## src/rtl/basic_computer_pkg.sv

```systemverilog
// rtl/basic_computer_pkg.sv - shared widths, opcodes and IR field positions for the basic computer
package basic_computer_pkg;
    localparam int SC_W  = 3;
    localparam int OPC_W = 3;
    localparam int NUM_T = 1 << SC_W;

    localparam logic [OPC_W-1:0] OPC_AND = 3'd0;
    localparam logic [OPC_W-1:0] OPC_ADD = 3'd1;
    localparam logic [OPC_W-1:0] OPC_LDA = 3'd2;
    localparam logic [OPC_W-1:0] OPC_STA = 3'd3;
    localparam logic [OPC_W-1:0] OPC_BUN = 3'd4;
    localparam logic [OPC_W-1:0] OPC_BSA = 3'd5;
    localparam logic [OPC_W-1:0] OPC_ISZ = 3'd6;
    localparam logic [OPC_W-1:0] OPC_REG = 3'd7;

    localparam int IR_I      = 15;
    localparam int IR_OPC_HI = 14;
    localparam int IR_OPC_LO = 12;
    localparam int B_ION     = 7;
    localparam int B_IOF     = 6;

    function automatic logic [NUM_T-1:0] onehot(input logic [SC_W-1:0] v);
        return {{(NUM_T-1){1'b0}}, 1'b1} << v;
    endfunction
endpackage

```

## src/rtl/timing_sequencer_if.sv

```systemverilog
// rtl/timing_sequencer_if.sv - control-decoder side bundle of the timing sequencer
interface timing_sequencer_if;
    import basic_computer_pkg::*;

    logic [15:0]      ir;
    logic             hlt;
    logic             start;
    logic             fgi;
    logic             fgo;
    logic [NUM_T-1:0] T;
    logic [2:0]       RT;
    logic [7:0]       D;
    logic             I;
    logic             In;
    logic             D7n;
    logic [11:0]      B;
    logic             ien;
    logic             halted;
    logic             sc_err;

    modport master (
        output ir, hlt, start, fgi, fgo,
        input  T, RT, D, I, In, D7n, B, ien, halted, sc_err
    );

    modport slave (
        input  ir, hlt, start, fgi, fgo,
        output T, RT, D, I, In, D7n, B, ien, halted, sc_err
    );
endinterface

```

## src/rtl/timing_sequencer_seq_counter.sv

```systemverilog
// rtl/timing_sequencer_seq_counter.sv - sequence counter with clear/increment/hold and one-hot decode
module seq_counter
    import basic_computer_pkg::*;
(
    input  logic             clk,
    input  logic             rst,
    input  logic             clr,
    input  logic             inc,
    input  logic             hold,
    output logic [SC_W-1:0]  count,
    output logic [NUM_T-1:0] decode
);
    always_ff @(posedge clk) begin
        if (rst || clr) begin
            count <= '0;
        end else if (!hold && inc) begin
            count <= count + 1'b1;
        end
    end

    assign decode = onehot(count);
endmodule

```

## src/rtl/timing_sequencer.sv

```systemverilog
// rtl/timing_sequencer.sv - SC, decode registers, S/IEN/R flip-flops and T/RT/D term generation
module timing_sequencer
    import basic_computer_pkg::*;
(
    input  logic               clk,
    input  logic               rst,
    timing_sequencer_if.slave  bus
);
    logic             s;
    logic             r;
    logic             ien_q;
    logic             i_q;
    logic             d_valid;
    logic             d_on;
    logic             sc_err_q;
    logic [OPC_W-1:0] d_q;
    logic [11:0]      b_q;

    logic [SC_W-1:0]  sc;
    logic [NUM_T-1:0] sc_dec;
    logic [NUM_T-1:0] t;
    logic [2:0]       rt;
    logic [7:0]       d;
    logic             halt_now;
    logic             end_instr;
    logic             sc_clr;
    logic             irq_set;
    logic             ion_cyc;

    seq_counter u_sc (
        .clk    (clk),
        .rst    (rst),
        .clr    (sc_clr),
        .inc    (1'b1),
        .hold   (~s),
        .count  (sc),
        .decode (sc_dec)
    );

    // The interrupt cycle borrows SC values 0..2, so T0..T2 are masked while R is set.
    always_comb begin
        t = '0;
        for (int k = 0; k < NUM_T; k++) begin
            t[k] = s & sc_dec[k] & ~(r & (k < 3));
        end
        rt = {3{s & r}} & sc_dec[2:0];
    end

    assign d_on = d_valid;
    assign d    = d_on ? onehot(d_q) : '0;

    assign halt_now  = bus.hlt & d[OPC_REG] & ~i_q & t[3];
    assign ion_cyc   = d[OPC_REG] & i_q & t[3];
    assign end_instr = (d[OPC_REG] & t[3])
                     | ((d[OPC_STA] | d[OPC_BUN]) & t[4])
                     | ((d[OPC_AND] | d[OPC_ADD] | d[OPC_LDA] | d[OPC_BSA]) & t[5])
                     | (d[OPC_ISZ] & t[6])
                     | rt[2]
                     | t[7];
    assign sc_clr    = halt_now | end_instr;
    assign irq_set   = s & ~r & ien_q & (bus.fgi | bus.fgo) & (sc >= SC_W'(3));

    always_ff @(posedge clk) begin
        if (rst) begin
            s        <= 1'b1;
            r        <= 1'b0;
            ien_q    <= 1'b0;
            d_q      <= '0;
            i_q      <= 1'b0;
            b_q      <= '0;
            d_valid  <= 1'b0;
            sc_err_q <= 1'b0;
        end else begin
            if (halt_now) begin
                s <= 1'b0;
            end else if (!s && bus.start) begin
                s <= 1'b1;
            end

            if (rt[2]) begin
                r <= 1'b0;
            end else if (irq_set) begin
                r <= 1'b1;
            end

            // IOF outranks ION when an instruction sets both bits.
            if (rt[2]) begin
                ien_q <= 1'b0;
            end else if (ion_cyc && b_q[B_IOF]) begin
                ien_q <= 1'b0;
            end else if (ion_cyc && b_q[B_ION]) begin
                ien_q <= 1'b1;
            end

            if (t[2]) begin
                d_q     <= bus.ir[IR_OPC_HI:IR_OPC_LO];
                i_q     <= bus.ir[IR_I];
                b_q     <= bus.ir[11:0];
                d_valid <= 1'b1;
            end

            if (t[7]) begin
                sc_err_q <= 1'b1;
            end
        end
    end

    assign bus.T      = t;
    assign bus.RT     = rt;
    assign bus.D      = d;
    assign bus.I      = i_q;
    assign bus.In     = ~i_q;
    assign bus.D7n    = ~d[OPC_REG];
    assign bus.B      = b_q;
    assign bus.ien    = ien_q;
    assign bus.halted = ~s;
    assign bus.sc_err = sc_err_q;
endmodule

```

## src/flat_wrapper.sv

```systemverilog
// flat-port wrapper written by rule: the top's interface ports become plain ports
module timing_sequencer_flat import basic_computer_pkg::*;
  (clk, rst, bus_ir, bus_hlt, bus_start, bus_fgi, bus_fgo, bus_T, bus_RT, bus_D, bus_I, bus_In, bus_D7n, bus_B, bus_ien, bus_halted, bus_sc_err);
  timing_sequencer_if bus_i ();
  input  logic clk;
  input  logic rst;
  input wire logic [$bits(bus_i.ir)-1:0] bus_ir;
  input wire logic [$bits(bus_i.hlt)-1:0] bus_hlt;
  input wire logic [$bits(bus_i.start)-1:0] bus_start;
  input wire logic [$bits(bus_i.fgi)-1:0] bus_fgi;
  input wire logic [$bits(bus_i.fgo)-1:0] bus_fgo;
  output wire logic [$bits(bus_i.T)-1:0] bus_T;
  output wire logic [$bits(bus_i.RT)-1:0] bus_RT;
  output wire logic [$bits(bus_i.D)-1:0] bus_D;
  output wire logic [$bits(bus_i.I)-1:0] bus_I;
  output wire logic [$bits(bus_i.In)-1:0] bus_In;
  output wire logic [$bits(bus_i.D7n)-1:0] bus_D7n;
  output wire logic [$bits(bus_i.B)-1:0] bus_B;
  output wire logic [$bits(bus_i.ien)-1:0] bus_ien;
  output wire logic [$bits(bus_i.halted)-1:0] bus_halted;
  output wire logic [$bits(bus_i.sc_err)-1:0] bus_sc_err;
  assign bus_i.ir = bus_ir;
  assign bus_i.hlt = bus_hlt;
  assign bus_i.start = bus_start;
  assign bus_i.fgi = bus_fgi;
  assign bus_i.fgo = bus_fgo;
  assign bus_T = bus_i.T;
  assign bus_RT = bus_i.RT;
  assign bus_D = bus_i.D;
  assign bus_I = bus_i.I;
  assign bus_In = bus_i.In;
  assign bus_D7n = bus_i.D7n;
  assign bus_B = bus_i.B;
  assign bus_ien = bus_i.ien;
  assign bus_halted = bus_i.halted;
  assign bus_sc_err = bus_i.sc_err;
  timing_sequencer u_core (.clk(clk), .rst(rst), .bus(bus_i));
endmodule
```

## config.mk

```make
export PLATFORM = asap7
export DESIGN_NAME = timing_sequencer_flat
export DESIGN_NICKNAME = d
export VERILOG_FILES = /design/src/rtl/basic_computer_pkg.sv /design/src/rtl/timing_sequencer_if.sv /design/src/rtl/timing_sequencer_seq_counter.sv /design/src/rtl/timing_sequencer.sv /design/src/flat_wrapper.sv
export SDC_FILE = /design/constraint.sdc
export NUM_CORES = 1
export LEC_CHECK = 0
export BUFFER_PORTS_ARGS = -buffer_cell BUFx2_ASAP7_75t_R
export CAP_MARGIN = 20
export CORE_UTILIZATION = 25
export CORNER = TC
export CTS_BUF_LIST = BUFx4_ASAP7_75t_R BUFx8_ASAP7_75t_R
export CTS_CLUSTER_DIAMETER = 10
export CTS_CLUSTER_SIZE = 16
export DETAILED_ROUTE_END_ITERATION = 10
export SLEW_MARGIN = 20
export SYNTH_ARGS = -nofsm -noshare
export SYNTH_HDL_FRONTEND = slang
export SYNTH_SLANG_ARGS = --single-unit
```

## constraint.sdc

```tcl
# times in ps, capacitances in fF
create_clock -name clk -period 286 [get_ports clk]
set_input_delay 85.8 -clock clk [delete_from_list [all_inputs] [get_ports clk]]
set_output_delay 85.8 -clock clk [all_outputs]
set_load 2 [all_outputs]
```

# [After elaboration in Yosys (flattened, before gate mapping)]
# Cells that the tools add are included.
[op_classes] addsub=1 magnitude_cmp=1 shifts=2 muxes=3 bitwise_logic=41 reduce_logical=8
[ops] cell="1-bit bitwise AND" count=25
[ops] cell="1-bit by 3-bit << shifter with 8-bit output, first input constant" count=2
[ops] cell="1-bit OR" count=11
[ops] cell="8-bit 2-to-1 mux" count=1
[ops] cell="1-bit inverter" count=4
[ops] cell="3-bit by 1-bit adder with 3-bit output, second input constant" count=1
[ops] cell="3-bit bitwise AND" count=1
[ops] cell="3-bit by 2-bit >= comparator with 1-bit output, second input constant" count=1
[ops] cell="1-bit logical AND" count=3
[ops] cell="3-bit OR reduction" count=1
[ops] cell="1-bit 2-to-1 mux" count=2
[ops] cell="2-bit nonzero test" count=1
[ops] cell="2-bit OR reduction" count=1
[ops] cell="1-bit zero test" count=1
[ops] cell="1-bit logical OR" count=1
[word_totals] ff_bits=24 output_inout_bits=37 word_cells=65

# [Depth between registers and ports, before layout]
# Gate-level depths: netlist of run 1.
[depth] ltp_word=12 ltp_mapped=6 ltp_nobuf=4

# [Hierarchy]
# A second synthesis of run 1 with hierarchy kept.
[hier_totals] hier_cells=163 hier_area_um2=19.289
[modules_own_cells] module="timing_sequencer" instances=1 cells_each=133 area_per_inst_um2=15.644 seq_area_each_um2=6.124
[modules_own_cells] module="seq_counter" instances=1 cells_each=30 area_per_inst_um2=3.645 seq_area_each_um2=0.875

# [Worst setup path after synthesis of run 1]
# Ideal clock, no wire load.
[synth_path] path_type="reg-to-output" start="register u_core.s" end="output bus_T[2]" arrival_ps=193.3 slack_ps=6.9 stages_incl_launch_ff=5 n_path_buf=2 path_cell_list="DFFHQNx1 BUFx3 OR4x2 INVx3 BUFx3"
[synth_via] elab_chain_cells=2
[synth_lines] item="start, declared" line="timing_sequencer.sv:9" rtl="logic s;"
[synth_lines] item="start signal, assigned" line="timing_sequencer.sv:65" rtl="s <= 1'b1;"
[synth_lines] item="start signal, assigned" line="timing_sequencer.sv:75" rtl="s <= 1'b0;"
[synth_lines] item="start signal, assigned" line="timing_sequencer.sv:77" rtl="s <= 1'b1;"
[synth_lines] item="1-bit bitwise AND (2 in a row)" line="timing_sequencer.sv:44" rtl="t[k] = s & sc_dec[k] & ~(r & (k < 3));"
[synth_lines] item="end, declared" line="flat_wrapper.sv:12" rtl="output wire logic [$bits(bus_i.T)-1:0] bus_T;"
# Every way passes these cells.

# [Final worst setup path of run 1]
# Ends and elaborated chain as after synthesis.

==> impl_metrics.env, run 1 <==
export IMPL_drt_pass1_iter_count=3
export IMPL_ys_seq_area_share_pct=37.7
export IMPL_crit_arrival_ps=226
export IMPL_drt_total_wl_um=445
export IMPL_min_path_type="in2reg"
export IMPL_wl_m4_um=43
export IMPL_instances_no_fill=299
export IMPL_drt_vias_per_instance=5.51
export IMPL_vdd_drop_max_uv=1980
export IMPL_criticalPathCategory="reg2out"
export IMPL_critPathBufInv=3
export IMPL_drive_above_1_share_pct=63.7
export IMPL_critical_path_top_delay_family="flip-flops"
export IMPL_die_area_um2=113
export IMPL_critPathSlowestCell="DFFHQNx1"
export IMPL_clk_pin_slew_ps=25
export IMPL_grt_use_total_pct=4.90
export IMPL_grt_pass1_vias=1577
export IMPL_fin_nets=261
export IMPL_required_ps=200
export IMPL_dp_cells=274
export IMPL_route_m3_wl_um=201
export IMPL_clk_path_buf_depth=2
export IMPL_clock_fmax_mhz=3210
export IMPL_crit_path_end_kind="output pin"
export IMPL_setup_viol=20
export IMPL_gr_total_overflow=0
export IMPL_hp_start="rst"
export IMPL_hold_violations=0
export IMPL_gp_congestion=0.524
export IMPL_netlist_area_um2=18.6
export IMPL_wl_per_cell_um=1.49
export IMPL_rsz0062_at_grt="true"
export IMPL_syn_nets=176
export IMPL_drc=0
export IMPL_place_hpwl_um=339
export IMPL_die_width_um=10.6
export IMPL_synth_area_per_cell_um2=0.121
export IMPL_cts_sink_count=24
export IMPL_vias=1648
export IMPL_p_leak_uw=0.0300
export IMPL_cts_tree="built"
export IMPL_grt_pass1_wl_um=705
export IMPL_cts_max_level=1
export IMPL_period_share_pct=109
export IMPL_rr_startpoint="u_core.u_sc.count[0]$_SDFFE_PP0P_"
export IMPL_skew_ps=2.96
export IMPL_syn_to_final_growth_pct=47.7
export IMPL_status="complete, but fails checks"
export IMPL_pre_cts_ws_ps=26.6
export IMPL_grt_max_degree=19
export IMPL_start_util_pct=25.8
export IMPL_antenna_cells=0
export IMPL_pin_count=59
export IMPL_worst_pin_slew_ps=53.1
export IMPL_cts_root_buf="BUFx4"
export IMPL_power_total_uw=231
export IMPL_synthCells=154
export IMPL_synth_largest_area_cell="DFFHQNx1"
export IMPL_pwr_density_cell_nw_per_um2=8410
export IMPL_slew_headroom_pct=83.4
export IMPL_crit_fanout=5
export IMPL_crit_chain="BUFx3 -> OR4x2 -> INVx3 -> BUFx6f"
export IMPL_cts_buffers=3
export IMPL_ys_ff_latch=24
export IMPL_failed_checks="setup timing"
export IMPL_startpoint="u_core.s$_SDFFE_PP1P_"
export IMPL_period_minus_slack_ps=312
export IMPL_port_buffers=58
export IMPL_setup_ws_ps=-25.5
export IMPL_ant_nets=0
export IMPL_synth_distinct_cells=25
export IMPL_critPathLaunchType="register"
export IMPL_ys_warn_count=1
export IMPL_critPathMaxStageDelay_ps=68
export IMPL_die_height_um=10.6
export IMPL_drt_m2_wl_um=171
export IMPL_core_um2=71.9
export IMPL_drv_cap=0
export IMPL_drt_iter0_drc=24
export IMPL_synth_area_leaders="DFFHQNx1 (38%), OA211x2 (11%), OR2x2 (8.9%), INVx1 (6.8%), AND3x1 (4.7%)"
export IMPL_rows=31
export IMPL_drv_slew=0
export IMPL_clkLatencyLatePin_ps=53
export IMPL_synth_top_area_share_pct=37.7
-- worst reg2reg max path, stage delays in order, from the launching register on --
cell and delay (ps):
DFFHQNx1 72, OR3x2 51, BUFx3 23, BUFx3 19, OR4x1 42, OAI21x1 13, OA211x2 27
-- power breakdown --
group	total, uW	internal, uW	leakage [uW]	switching (uW)
Sequential	114	109	0.00540	4.63
Combinational	68.7	38.3	0.0242	30.4
Clock	48.0	19.3	0.000358	28.8
Total	231	167	0.0300	63.8
-- layout by cell type, fill, tap and decap left out, types with 2 or more instances in the layout --
master    count
BUFx2        43
NOR2x1        5
AND3x1       10
BUFx3        43
OA21x2        3
DFFHQNx1     23
AO21x1        4
BUFx4         3
OR4x1         6
INVx2         4
OR2x2        19
AND2x2        2
OA211x2      18
NOR2x2        2
AND4x1        7
INVx1        25
BUFx6f        6
NAND2x1       2
-- layer usage --
layer  part of all wire, %  global-route usage [%]
M2                      38                    9.76
M5                     6.5                    2.27
M7                       0                       0
M3                      45                    9.43
M6                       0                       0
M4                     9.7                    2.58
-- metrics by stage --
step	hold WS (ps)	TNS [ps]	utilization [%]	area [um2]
final	49.6	-295	38.2	27.4
after global routing	49.7	-391	38.2	27.4
after CTS	49.6	-325	37.1	26.7
after detailed placement	68.0	0	33.9	24.4
after global placement	68.5	0	33.9	24.4
after floorplan	68.6	0	-	18.6
-- state kept, by name (all words and copies together) (netlist names) --
signal and cells:
u_core.bus.ien 1, u_core.u_sc.count 3, u_core.s 1, u_core.r 1
u_core.bus.I 1, u_core.d_on 1, u_core.d_q 3, u_core.bus.B 12
u_core.bus.sc_err 1
-- layout make-up --
type | count | area, um2
tap | 62 | 1.81
sequential | 24 | 7.01
fill | 395 | 44.4
clock buffer | 3 | 0.306
multi-input combinational | 88 | 9.14
inverter | 30 | 1.40
timing repair buffer | 92 | 7.77
-- cells in the mapped netlist --
cell	instances
INVx3	1
OA211x2	18
OA31x2	1
OR4x2	1
NAND2x1	2
DFFHQNx1	24
BUFx4f	1
OR4x1	6
OAI21x1	1
OR3x1	2
BUFx6f	4
AND4x1	7
OR2x2	19
AOI22x1	1
INVx1	29
NOR2x1	7
AO31x2	1
AO21x1	4
OR5x1	1
AND2x2	3
OA21x2	3
BUFx2	2
AND3x1	10
XOR2x2	1
BUFx3	5
-- cells by family after synthesis --
logic type | synth area share (%)
simple gates | 28.6
flops | 37.7
buf+inv | 14.1
xor+xnor | 0.863
compound gates | 18.7
-- worst paths after layout --
| kind | endpoint | slack, ps | cells past startpoint |
|---|---|---|---|
| max reg2reg | u_core.bus.ien$_SDFFE_PP0P_ | 29 | 6 |
| min | u_core.s$_SDFFE_PP1P_ | 50 | 2 |
| max | bus_T[2] | -26 | 4 |
| min reg2reg | u_core.bus.sc_err$_SDFFE_PP0P_ | 68 | 2 |
-- repair_timing --
action | CTS | global route
pin swaps | 7 | 5
cloned | 0 | 0
setup buffers | 16 | 6
hold buffers | 0 | 0
gates resized for setup | 23 | 7
setup endpoints to repair | 19 | 20
(Power assumes the default switching activity.)
==> inputs of run 2 (changes only) <==
CORE_UTILIZATION = 40   (was 25)
PLACE_DENSITY = 0.68   (was not set)
==> impl_metrics.env, run 2 (synthesis results as in run 1) <==
export IMPL_drt_m2_wl_um=154
export IMPL_min_path_type="in2reg"
export IMPL_final_common_cell="BUFx3"
export IMPL_start_util_pct=42.5
export IMPL_skew_ps=2.86
export IMPL_failed_checks="setup timing"
export IMPL_grt_pass1_wl_um=701
export IMPL_multi_input_area_um2=9.14
export IMPL_drt_iter0_drc=21
export IMPL_period_share_pct=110
export IMPL_rr_startpoint="u_core.d_q[2]$_SDFFE_PP0P_"
export IMPL_fin_nets=256
export IMPL_power_total_uw=240
export IMPL_slew_headroom_pct=86.0
export IMPL_r2r_cells=5
export IMPL_crit_cells=4
export IMPL_final_cell_mix="BUFx3 (44), BUFx2 (40), INVx1 (27)"
export IMPL_wl_m4_um=50
export IMPL_drt_pass1_iter_count=3
export IMPL_syn_to_final_growth_pct=43.4
export IMPL_p_leak_uw=0.0293
export IMPL_gp_congestion=0.509
export IMPL_drt_vias_per_instance=5.81
export IMPL_critPathMaxStageDelay_ps=69
export IMPL_vias=1634
export IMPL_reg2reg_slack_ps=40
export IMPL_criticalPathCategory="reg2out"
export IMPL_seqCellArea_um2=7.04
export IMPL_required_ps=200
export IMPL_worst_pin_slew_ps=44.9
export IMPL_drc=0
export IMPL_clk_pin_slew_ps=26
export IMPL_antenna_cells=0
export IMPL_min_path_cells=2
export IMPL_drt_total_wl_um=435
export IMPL_cts_buffers=3
export IMPL_rsz0062_at_grt="true"
export IMPL_drv_slew=0
export IMPL_port_buffers=58
export IMPL_place_hpwl_um=336
export IMPL_grt_use_total_pct=6.95
export IMPL_grt_pass1_vias=1635
export IMPL_crit_path_end="bus_T[1]"
export IMPL_wl_per_cell_um=1.55
export IMPL_post_dp_cell_area_um2=23.8
export IMPL_die_area_um2=77.7
export IMPL_hold_violations=0
export IMPL_clock_fmax_mhz=3170
export IMPL_pwr_density_cell_nw_per_um2=8990
export IMPL_period_minus_slack_ps=315
export IMPL_pin_count=59
export IMPL_pre_cts_ws_ps=20.9
export IMPL_die_width_um=8.81
export IMPL_ant_nets=0
export IMPL_crit_arrival_ps=229
export IMPL_grt_max_degree=19
export IMPL_crit_fanout=5
export IMPL_r2r_end="u_core.bus.ien$_SDFFE_PP0P_"
export IMPL_route_m3_wl_um=199
export IMPL_setup_tns_ps=-334
export IMPL_clk_path_buf_depth=2
export IMPL_startpoint="u_core.s$_SDFFE_PP1P_"
export IMPL_final_area_um2=26.6
export IMPL_largest_reg_flops=12
export IMPL_cts_max_level=1
export IMPL_critPathSlowestCell="DFFHQNx1"
export IMPL_postCtsHoldBufs=0
export IMPL_gr_total_overflow=0
export IMPL_critPathBufInv=2
export IMPL_crit_chain="INVx1 -> AND2x2 -> AND4x1 -> BUFx2"
export IMPL_rows=24
export IMPL_core_um2=43.7
export IMPL_status="complete, but fails checks"
export IMPL_die_height_um=8.81
export IMPL_cts_root_buf="BUFx4"
export IMPL_drive_above_1_share_pct=63.5
export IMPL_drv_cap=0
export IMPL_fillers=237
export IMPL_cts_tree="built"
export IMPL_clkLatencyLatePin_ps=53
export IMPL_setup_viol=20
export IMPL_setup_ws_ps=-29.0
export IMPL_cts_sink_count=24
export IMPL_crit_path_end_kind="output pin"
export IMPL_vdd_drop_max_uv=2300
export IMPL_holdWs_ps=50.0
export IMPL_critical_path_top_delay_family="flip-flops"
export IMPL_critPathLaunchType="register"
-- run 2: cell types whose count changed in the layout (fill, tap and decap cells not counted), sizes merged --
cell,before,now
BUF,95,91
-- run 2: worst min path at each step --
stage	startpoint	end	slack (ps)
finish	rst	u_core.s$_SDFFE_PP1P_	50
global route	rst	u_core.s$_SDFFE_PP1P_	50
CTS	rst	u_core.s$_SDFFE_PP1P_	50
detailed placement	u_core.bus.sc_err$_SDFFE_PP0P_	u_core.bus.sc_err$_SDFFE_PP0P_	68
global placement	u_core.bus.sc_err$_SDFFE_PP0P_	u_core.bus.sc_err$_SDFFE_PP0P_	68
floorplan	u_core.bus.B[6]$_SDFFE_PP0P_	u_core.bus.ien$_SDFFE_PP0P_	69
-- run 2: worst register-to-register path: stages (launching register included) --
cell and delay (ps):
DFFHQNx2 76, OR4x1 51, BUFx3 25, OR4x1 43
OAI21x1 13, OA211x2 28
-- run 2: area by class of cell --
class                   count  share of cell area [%]
flip-flops and latches     24                    26.4
clock buffers               4                    1.81
well taps                  48                    5.25
repair buffers             87                    27.0
inverters                  30                    5.15
multi-input cells          88                    34.3
-- run 2: timing repair --
action | 4_1_cts | 5_1_grt
pin swaps | 12 | 6
gates resized for setup | 27 | 2
endpoints found under the hold margin | 0 | 0
setup buffers | 16 | 4
endpoints found under the setup margin | 20 | 20
-- run 2: routing by layer --
metal | share of wire, % | GRT usage (%)
M4 | 11 | 3.78
M7 | 0 | 0
M6 | 0 | 0
M3 | 46 | 14.4
M5 | 7.1 | 3.29
M2 | 35 | 12.4
-- run 2: metrics by stage --
| stage | std cells | utilization, % |
|---|---|---|
| after floorplan | 154 | - |
| after global placement | 258 | 54.4 |
| after detailed placement | 258 | 54.4 |
| after CTS | 277 | 59.8 |
| after global routing | 281 | 60.9 |
| final | 281 | 60.9 |
-- run 2: where the power goes --
group / internal, uW / switching (uW) / total, uW / leakage (uW)
logic: 35.0 / 29.2 / 64.3 / 0.0232
clock network: 30.8 / 30.0 / 60.8 / 0.000597
registers: 109 / 4.97 / 114 / 0.00550
total: 175 / 64.2 / 240 / 0.0293
==> inputs of run 3 (changes only) <==
ABC_CLOCK_PERIOD_IN_PS = 286   (was not set)
CORE_MARGIN = 2.5   (was not set)
==> impl_metrics.env, run 3 (synthesis results as in run 1) <==
export IMPL_status="complete, but fails checks"
export IMPL_failed_checks="setup timing"
export IMPL_criticalPathCategory="reg2out"
export IMPL_intPower_uw=167
export IMPL_switchingPower_uw=64.3
export IMPL_clkPwrFrac_pct=20.8
export IMPL_vias=1720
export IMPL_grt_pass1_vias=1721
export IMPL_pre_cts_ws_ps=20.8
export IMPL_largest_reg_flops=12
export IMPL_syn_to_final_growth_pct=49.8
export IMPL_start_util_pct=42.5
export IMPL_die_area_um2=140
export IMPL_drv_cap=0
export IMPL_pwr_density_cell_nw_per_um2=8300
export IMPL_drt_pass1_iter_count=4
export IMPL_clkLatencyLatePin_ps=53
export IMPL_grt_use_total_pct=4.65
export IMPL_port_buffers=58
export IMPL_post_dp_cell_area_um2=23.9
export IMPL_combPwrFrac_pct=29.4
export IMPL_period_share_pct=107
export IMPL_critPathLaunchType="register"
export IMPL_rows=24
export IMPL_cts_root_buf="BUFx4"
export IMPL_post_route_util_pct=63.6
export IMPL_crit_arrival_ps=220
export IMPL_seqPwrFrac_pct=49.8
export IMPL_final_cell_mix="BUFx3 (47), BUFx2 (37), INVx1 (23)"
export IMPL_final_common_cell="BUFx3"
export IMPL_place_hpwl_um=412
export IMPL_setup_ws_ps=-19.5
export IMPL_grt_pass1_wl_um=824
export IMPL_cts_tree="built"
export IMPL_p_leak_uw=0.0325
export IMPL_hold_violations=0
export IMPL_antenna_cells=0
export IMPL_postCtsHoldBufs=0
export IMPL_drt_iter0_drc=24
export IMPL_gr_total_overflow=0
export IMPL_gp_congestion=0.520
export IMPL_wl_per_cell_um=1.88
export IMPL_die_height_um=11.8
export IMPL_grt_max_degree=19
export IMPL_crit_fanout=5
export IMPL_vdd_drop_max_uv=2110
export IMPL_cts_max_level=1
export IMPL_clock_fmax_mhz=3270
export IMPL_skew_ps=2.21
export IMPL_crit_path_end_kind="output pin"
export IMPL_cts_sink_count=24
export IMPL_drv_slew=0
export IMPL_drt_vias_per_instance=5.97
export IMPL_fin_nets=264
export IMPL_swShare_pct=27.8
export IMPL_die_width_um=11.8
export IMPL_final_area_um2=27.8
export IMPL_setup_viol=20
export IMPL_clk_pin_slew_ps=24
export IMPL_rsz0062_at_grt="true"
export IMPL_required_ps=200
export IMPL_cts_buffers=3
export IMPL_drive_above_1_share_pct=66.7
export IMPL_slew_headroom_pct=85.2
export IMPL_worst_pin_slew_ps=47.4
export IMPL_clk_path_buf_depth=2
export IMPL_drt_total_wl_um=541
export IMPL_period_minus_slack_ps=305
export IMPL_core_um2=43.7
export IMPL_ant_nets=0
export IMPL_drc=0
export IMPL_pin_count=59
export IMPL_min_path_type="in2reg"
-- run 3: changes by cell type in the layout (fill, tap and decap cells not counted), moves of 2 or more --
| cell | before | now |
|---|---|---|
| BUFx3 | 44 | 47 |
| BUFx2 | 40 | 37 |
| AND2x4 | 0 | 2 |
| INVx2 | 2 | 6 |
| INVx1 | 27 | 23 |
| BUFx6f | 3 | 10 |
| DFFHQNx2 | 3 | 5 |
| AND2x2 | 3 | 1 |
| DFFHQNx1 | 21 | 19 |
-- run 3: critical path, cell delays in order, from the launching register on --
cell      delay (ps)
DFFHQNx2          71
NAND2x1           16
OR4x2             50
INVx3             11
BUFx6f            17
-- run 3: final cells by class --
| cell class | instances | area, um2 |
|---|---|---|
| Fill cell | 239 | 15.9 |
| Multi-Input combinational cell | 88 | 9.24 |
| Timing Repair Buffer | 95 | 8.38 |
| Sequential cell | 24 | 7.07 |
| Inverter | 30 | 1.43 |
| Tap cell | 48 | 1.40 |
| Clock buffer | 3 | 0.306 |
-- run 3: worst paths after layout --
path | from | depth (start not counted) | endpoint | slack, ps
min reg2reg | u_core.bus.sc_err$_SDFFE_PP0P_ | 2 | u_core.bus.sc_err$_SDFFE_PP0P_ | 68
max reg2reg | u_core.s$_SDFFE_PP1P_ | 7 | u_core.u_sc.count[1]$_SDFFE_PP0P_ | 31
min | rst | 2 | u_core.s$_SDFFE_PP1P_ | 49
max | u_core.u_sc.count[0]$_SDFFE_PP0P_ | 4 | bus_T[2] | -19
-- run 3: per-layer routing --
| metal | part of all wire (%) | wire [um] | global-route usage [%] |
|---|---|---|---|
| M6 | 0 | 0 | 0 |
| M4 | 15 | 81 | 3.62 |
| M3 | 44 | 239 | 9.02 |
| M5 | 8.3 | 45 | 2.33 |
| M2 | 32 | 175 | 7.94 |
| M7 | 0 | 0 | 0 |
-- run 3: power by group through the flow --
stage	registers, uW	clock network [uW]	logic [uW]
detailed placement	119	0	54.7
CTS	115	48.7	67.0
floorplan	117	0	40.9
global placement	119	0	54.2
finish	115	48.1	68.0
global route	115	50.5	71.5
-- run 3: timing repair --
action,4_1_cts,5_1_grt
endpoints found under the setup margin,19,21
gates resized for setup,42,9
setup buffers,22,4
pin swaps,17,9
-- run 3: through the flow --
| stage | hold slack [ps] | setup TNS [ps] | power, uW | cells |
|---|---|---|---|---|
| after CTS | 48.2 | -229 | 230 | 284 |
| after floorplan | 68.6 | 0 | 158 | 154 |
| after global placement | 68.7 | 0 | 173 | 259 |
| after global routing | 49.2 | -359 | 237 | 288 |
| after detailed placement | 68.3 | 0 | 174 | 259 |
| final | 48.7 | -241 | 231 | 288 |
